File: src/rtl/clk_div_pkg.sv
// clk_div_pkg: state encoding and per-state output patterns {clk270,clk180,clk90,clk0}
`timescale 1ns/1ps
package clk_div_pkg;
   typedef enum logic [2:0] {IDLE, P0, P1, P2, P3} state_e;
   localparam logic [3:0] PAT_IDLE = 4'b0000;
   localparam logic [3:0] PAT_P0   = 4'b1001;
   localparam logic [3:0] PAT_P1   = 4'b0011;
   localparam logic [3:0] PAT_P2   = 4'b0110;
   localparam logic [3:0] PAT_P3   = 4'b1100;
   function automatic logic [3:0] out_pat(input state_e s);
      return (s == P0) ? PAT_P0 :
             (s == P1) ? PAT_P1 :
             (s == P2) ? PAT_P2 :
             (s == P3) ? PAT_P3 : PAT_IDLE;
   endfunction
endpackage

File: src/rtl/clk_div.sv
// clk_div: fixed divide-by-4 clock generator producing four phases 90 degrees apart
`timescale 1ns/1ps
module clk_div
   import clk_div_pkg::*;
(
   input  logic clk_i,
   input  logic rst_i,
   output logic clk0_o,
   output logic clk90_o,
   output logic clk180_o,
   output logic clk270_o
);
   state_e     state_q, state_d;
   logic [3:0] out_q, out_d;
   always_ff @(posedge clk_i or negedge rst_i)
      if (!rst_i) state_q <= IDLE;
      else        state_q <= state_d;
   // IDLE, P3 and any illegal encoding all advance to P0
   always_comb
      state_d = (state_q == P0) ? P1 :
                (state_q == P1) ? P2 :
                (state_q == P2) ? P3 : P0;
   // outputs are registered from the next state so they line up with state_q
   always_comb out_d = out_pat(state_d);
   always_ff @(posedge clk_i or negedge rst_i)
      if (!rst_i) out_q <= PAT_IDLE;
      else        out_q <= out_d;
   assign {clk270_o, clk180_o, clk90_o, clk0_o} = out_q;
endmodule

File: config.mk
export PLATFORM = ihp-sg13g2
export DESIGN_NAME = clk_div
export DESIGN_NICKNAME = d
export VERILOG_FILES = /design/src/rtl/clk_div_pkg.sv /design/src/rtl/clk_div.sv
export SDC_FILE = /design/constraint.sdc
export NUM_CORES = 1
export LEC_CHECK = 0
export BUFFER_PORTS_ARGS = -buffer_cell sg13g2_buf_2
export CORE_AREA = 18 18 81 84
export CTS_CLUSTER_SIZE = 5
export DETAILED_ROUTE_END_ITERATION = 10
export DIE_AREA = 0 0 99 102
export PLACE_DENSITY = 0.31
export SLEW_MARGIN = 5
export SYNTH_ARGS = -nofsm -noshare
export SYNTH_HDL_FRONTEND = slang
export SYNTH_SLANG_ARGS = --single-unit
File: constraint.sdc
create_clock -name clk_i -period 0.8 [get_ports clk_i]
set_input_delay 0.12 -clock clk_i [delete_from_list [all_inputs] [get_ports clk_i]]
set_output_delay 0.12 -clock clk_i [all_outputs]
set_load 0.1 [all_outputs]
==> flow_summary.ini <==
[run_status]
status = completed

[floorplanning]
start_util = 0.0905
fp-row-count = 17
tap_cells = 0
core-area_um2 = 4010
dieArea_um2 = 10100
die_h_um = 102
ios = 6
die_w_um = 99

[sta]
slew_viol_final = 0
final_hold_viol_count = 0
tns_ns = 0
skew_ns = 0.000665
fin_crit_sh = 0.846
drv_fanout = 0
whs_ns = 0.197
setup_viol = 0
fin_crit_ns = 0.677
rsz0062_at_grt = no
fmax_mhz = 1480
relSlewSlack = 0.913
worst_slew_pin_slew_ns = 0.218

[setup_path]
worst_ep_arrival_time_ns = 0.56
cp_slowest_cell = buf_2
cpPeakStageDelay_ns = 0.22
path_cells = buf_2
cp_max_fo = 3
cp-start-kind = register
cp_top_family = buffers and inverters
critPathBufInv = 1
required_ns = 0.68
critPathKind = reg2out
endpoint_kind = primary output
reg2reg_slack_ns = 0.24

[route]
wl_metal3_um = 338
dr_wl_metal4_um = 0
routed_via_density = 4.86
wl_metal2_um = 169
vias = 107
dr.first_iter.drc_count = 12
routed_wl_um = 508
antenna_left = 0
first_pass_iters = 2
wl_per_cell_um = 23.1
drc_errors = 0

[placed_design]
portBuffers = 5
place.gp.congestion = 0.444
place_inst = 18
placed_area_um2 = 410

[power_and_ir_drop]
power_w = 0.000549
leakagePower_nw = 223
vdd_ir_drop_max_mv = 4.07
powerDensity_nw_per_um2 = 1230

[synthesis]
synth_area_leader_cell = dfrbpq_1
syn_nets = 15
synth_area_leaders = dfrbpq_1, nand2b_1, xor2_1
synth_area_um2 = 363
syn_avg_cell_area_um2 = 27.9
yosysSeqAreaShare = 0.810
ys_types = 7
yosysWarnings = 1
ys_ff_latch = 6
synth_top_area_share = 0.810
postSynthCellCount = 13

[clocking]
htree_levels = 1
cts_buffers = 3
cts_resized = 0
cts.sinks = 6
cts_setup_buffers = 0
cts_tree = done
root_buffer = buf_2
clk_pin_slew_worst_paths_ns = 0.04
cts_hold_buf = 0
clk_path_buf_depth = 2
insertion_delay_ns = 0.14

[global_route]
grt_pass1_wl_um = 813
grt_pass1_vias = 133
grt_max_degree = 7
grt_usage = 0.00907
antenna_found_initial = 0
overflow = 0

[min_path]
min_path_type = in2async

[layout]
drive_above_1_share = 0.455
seqCellArea_um2 = 296
antenna_cells = 0
area.growth.synth_to_final_pct = 22.5
nFillCells = 309
multiInputGateArea_um2 = 63.5
final_cells = 22
nets = 25
design_area_um2 = 445

[run]
cap_viol_max_count = 0
[per-stage QoR]
step	setup slack, ns	utilization
after global routing	0.0837	0.111
after floorplan	0.0967	-
after detailed placement	0.255	0.102
after global placement	0.268	0.102
after CTS	0.109	0.111
final	0.123	0.111
[registers in the layout, indices dropped and copies added, names as in the netlist]
register	count
out_q	4
state_q	2
[Yosys cell counts]
master / instances
nor2b_1: 1
nand2b_1: 2
inv_1: 1
nor2b_2: 1
dfrbpq_1: 6
xor2_1: 1
and2_1: 1
[final timing paths]
| check | from | endpoint | depth (start not counted) |
|---|---|---|---|
| setup / recovery | out_q[1]$_DFF_PN0_ | clk90_o | 1 |
| hold / removal | rst_i | out_q[3]$_DFF_PN0_ | 1 |
| setup reg to reg | state_q[0]$_DFF_PN0_ | out_q[1]$_DFF_PN0_ | 2 |
| hold reg to reg | state_q[2]$_DFF_PN0_ | out_q[1]$_DFF_PN0_ | 1 |
| max in group asynchronous | rst_i | out_q[1]$_DFF_PN0_ | 1 |
| min in group clk_i | state_q[2]$_DFF_PN0_ | out_q[1]$_DFF_PN0_ | 1 |
[layer usage]
layer | GRT usage | part of all wire | vias to the layer above
Metal5 | 0 | 0 | -
Metal2 | 0.0122 | 0.33 | 46
Metal1 | - | - | 61
Metal3 | 0.0227 | 0.67 | 0
Metal4 | 0 | 0 | 0
[layout by cell type (no fill, tap or decap)]
cell type,Yosys,layout
nand2b_1,2,2
nor2b_2,1,1
dfrbpq_2,0,1
dfrbpq_1,6,5
nor2b_1,1,1
xor2_1,1,1
and2_1,1,1
buf_1,0,1
inv_1,1,1
buf_2,0,8
[power by group]
group / switching (W) / total, W / internal (W)
logic: 0.00000334 / 0.00000465 / 0.00000131
registers: 0 / 0.000388 / 0.000388
clock network: 0.0000679 / 0.000156 / 0.0000876
[logic make-up after synthesis]
family	Yosys count	synth area share
flops	6	0.810
simple gates	5	0.135
xor+xnor	1	0.0400
buf+inv	1	0.0150
[layout make-up]
cell class | instances | share of cell area
Clock buffer | 4 | 0.0776
Inverter | 1 | 0.0122
Multi-Input combinational cell | 6 | 0.143
Sequential cell | 6 | 0.665
Timing Repair Buffer | 5 | 0.102
(Power assumes the default switching activity.)
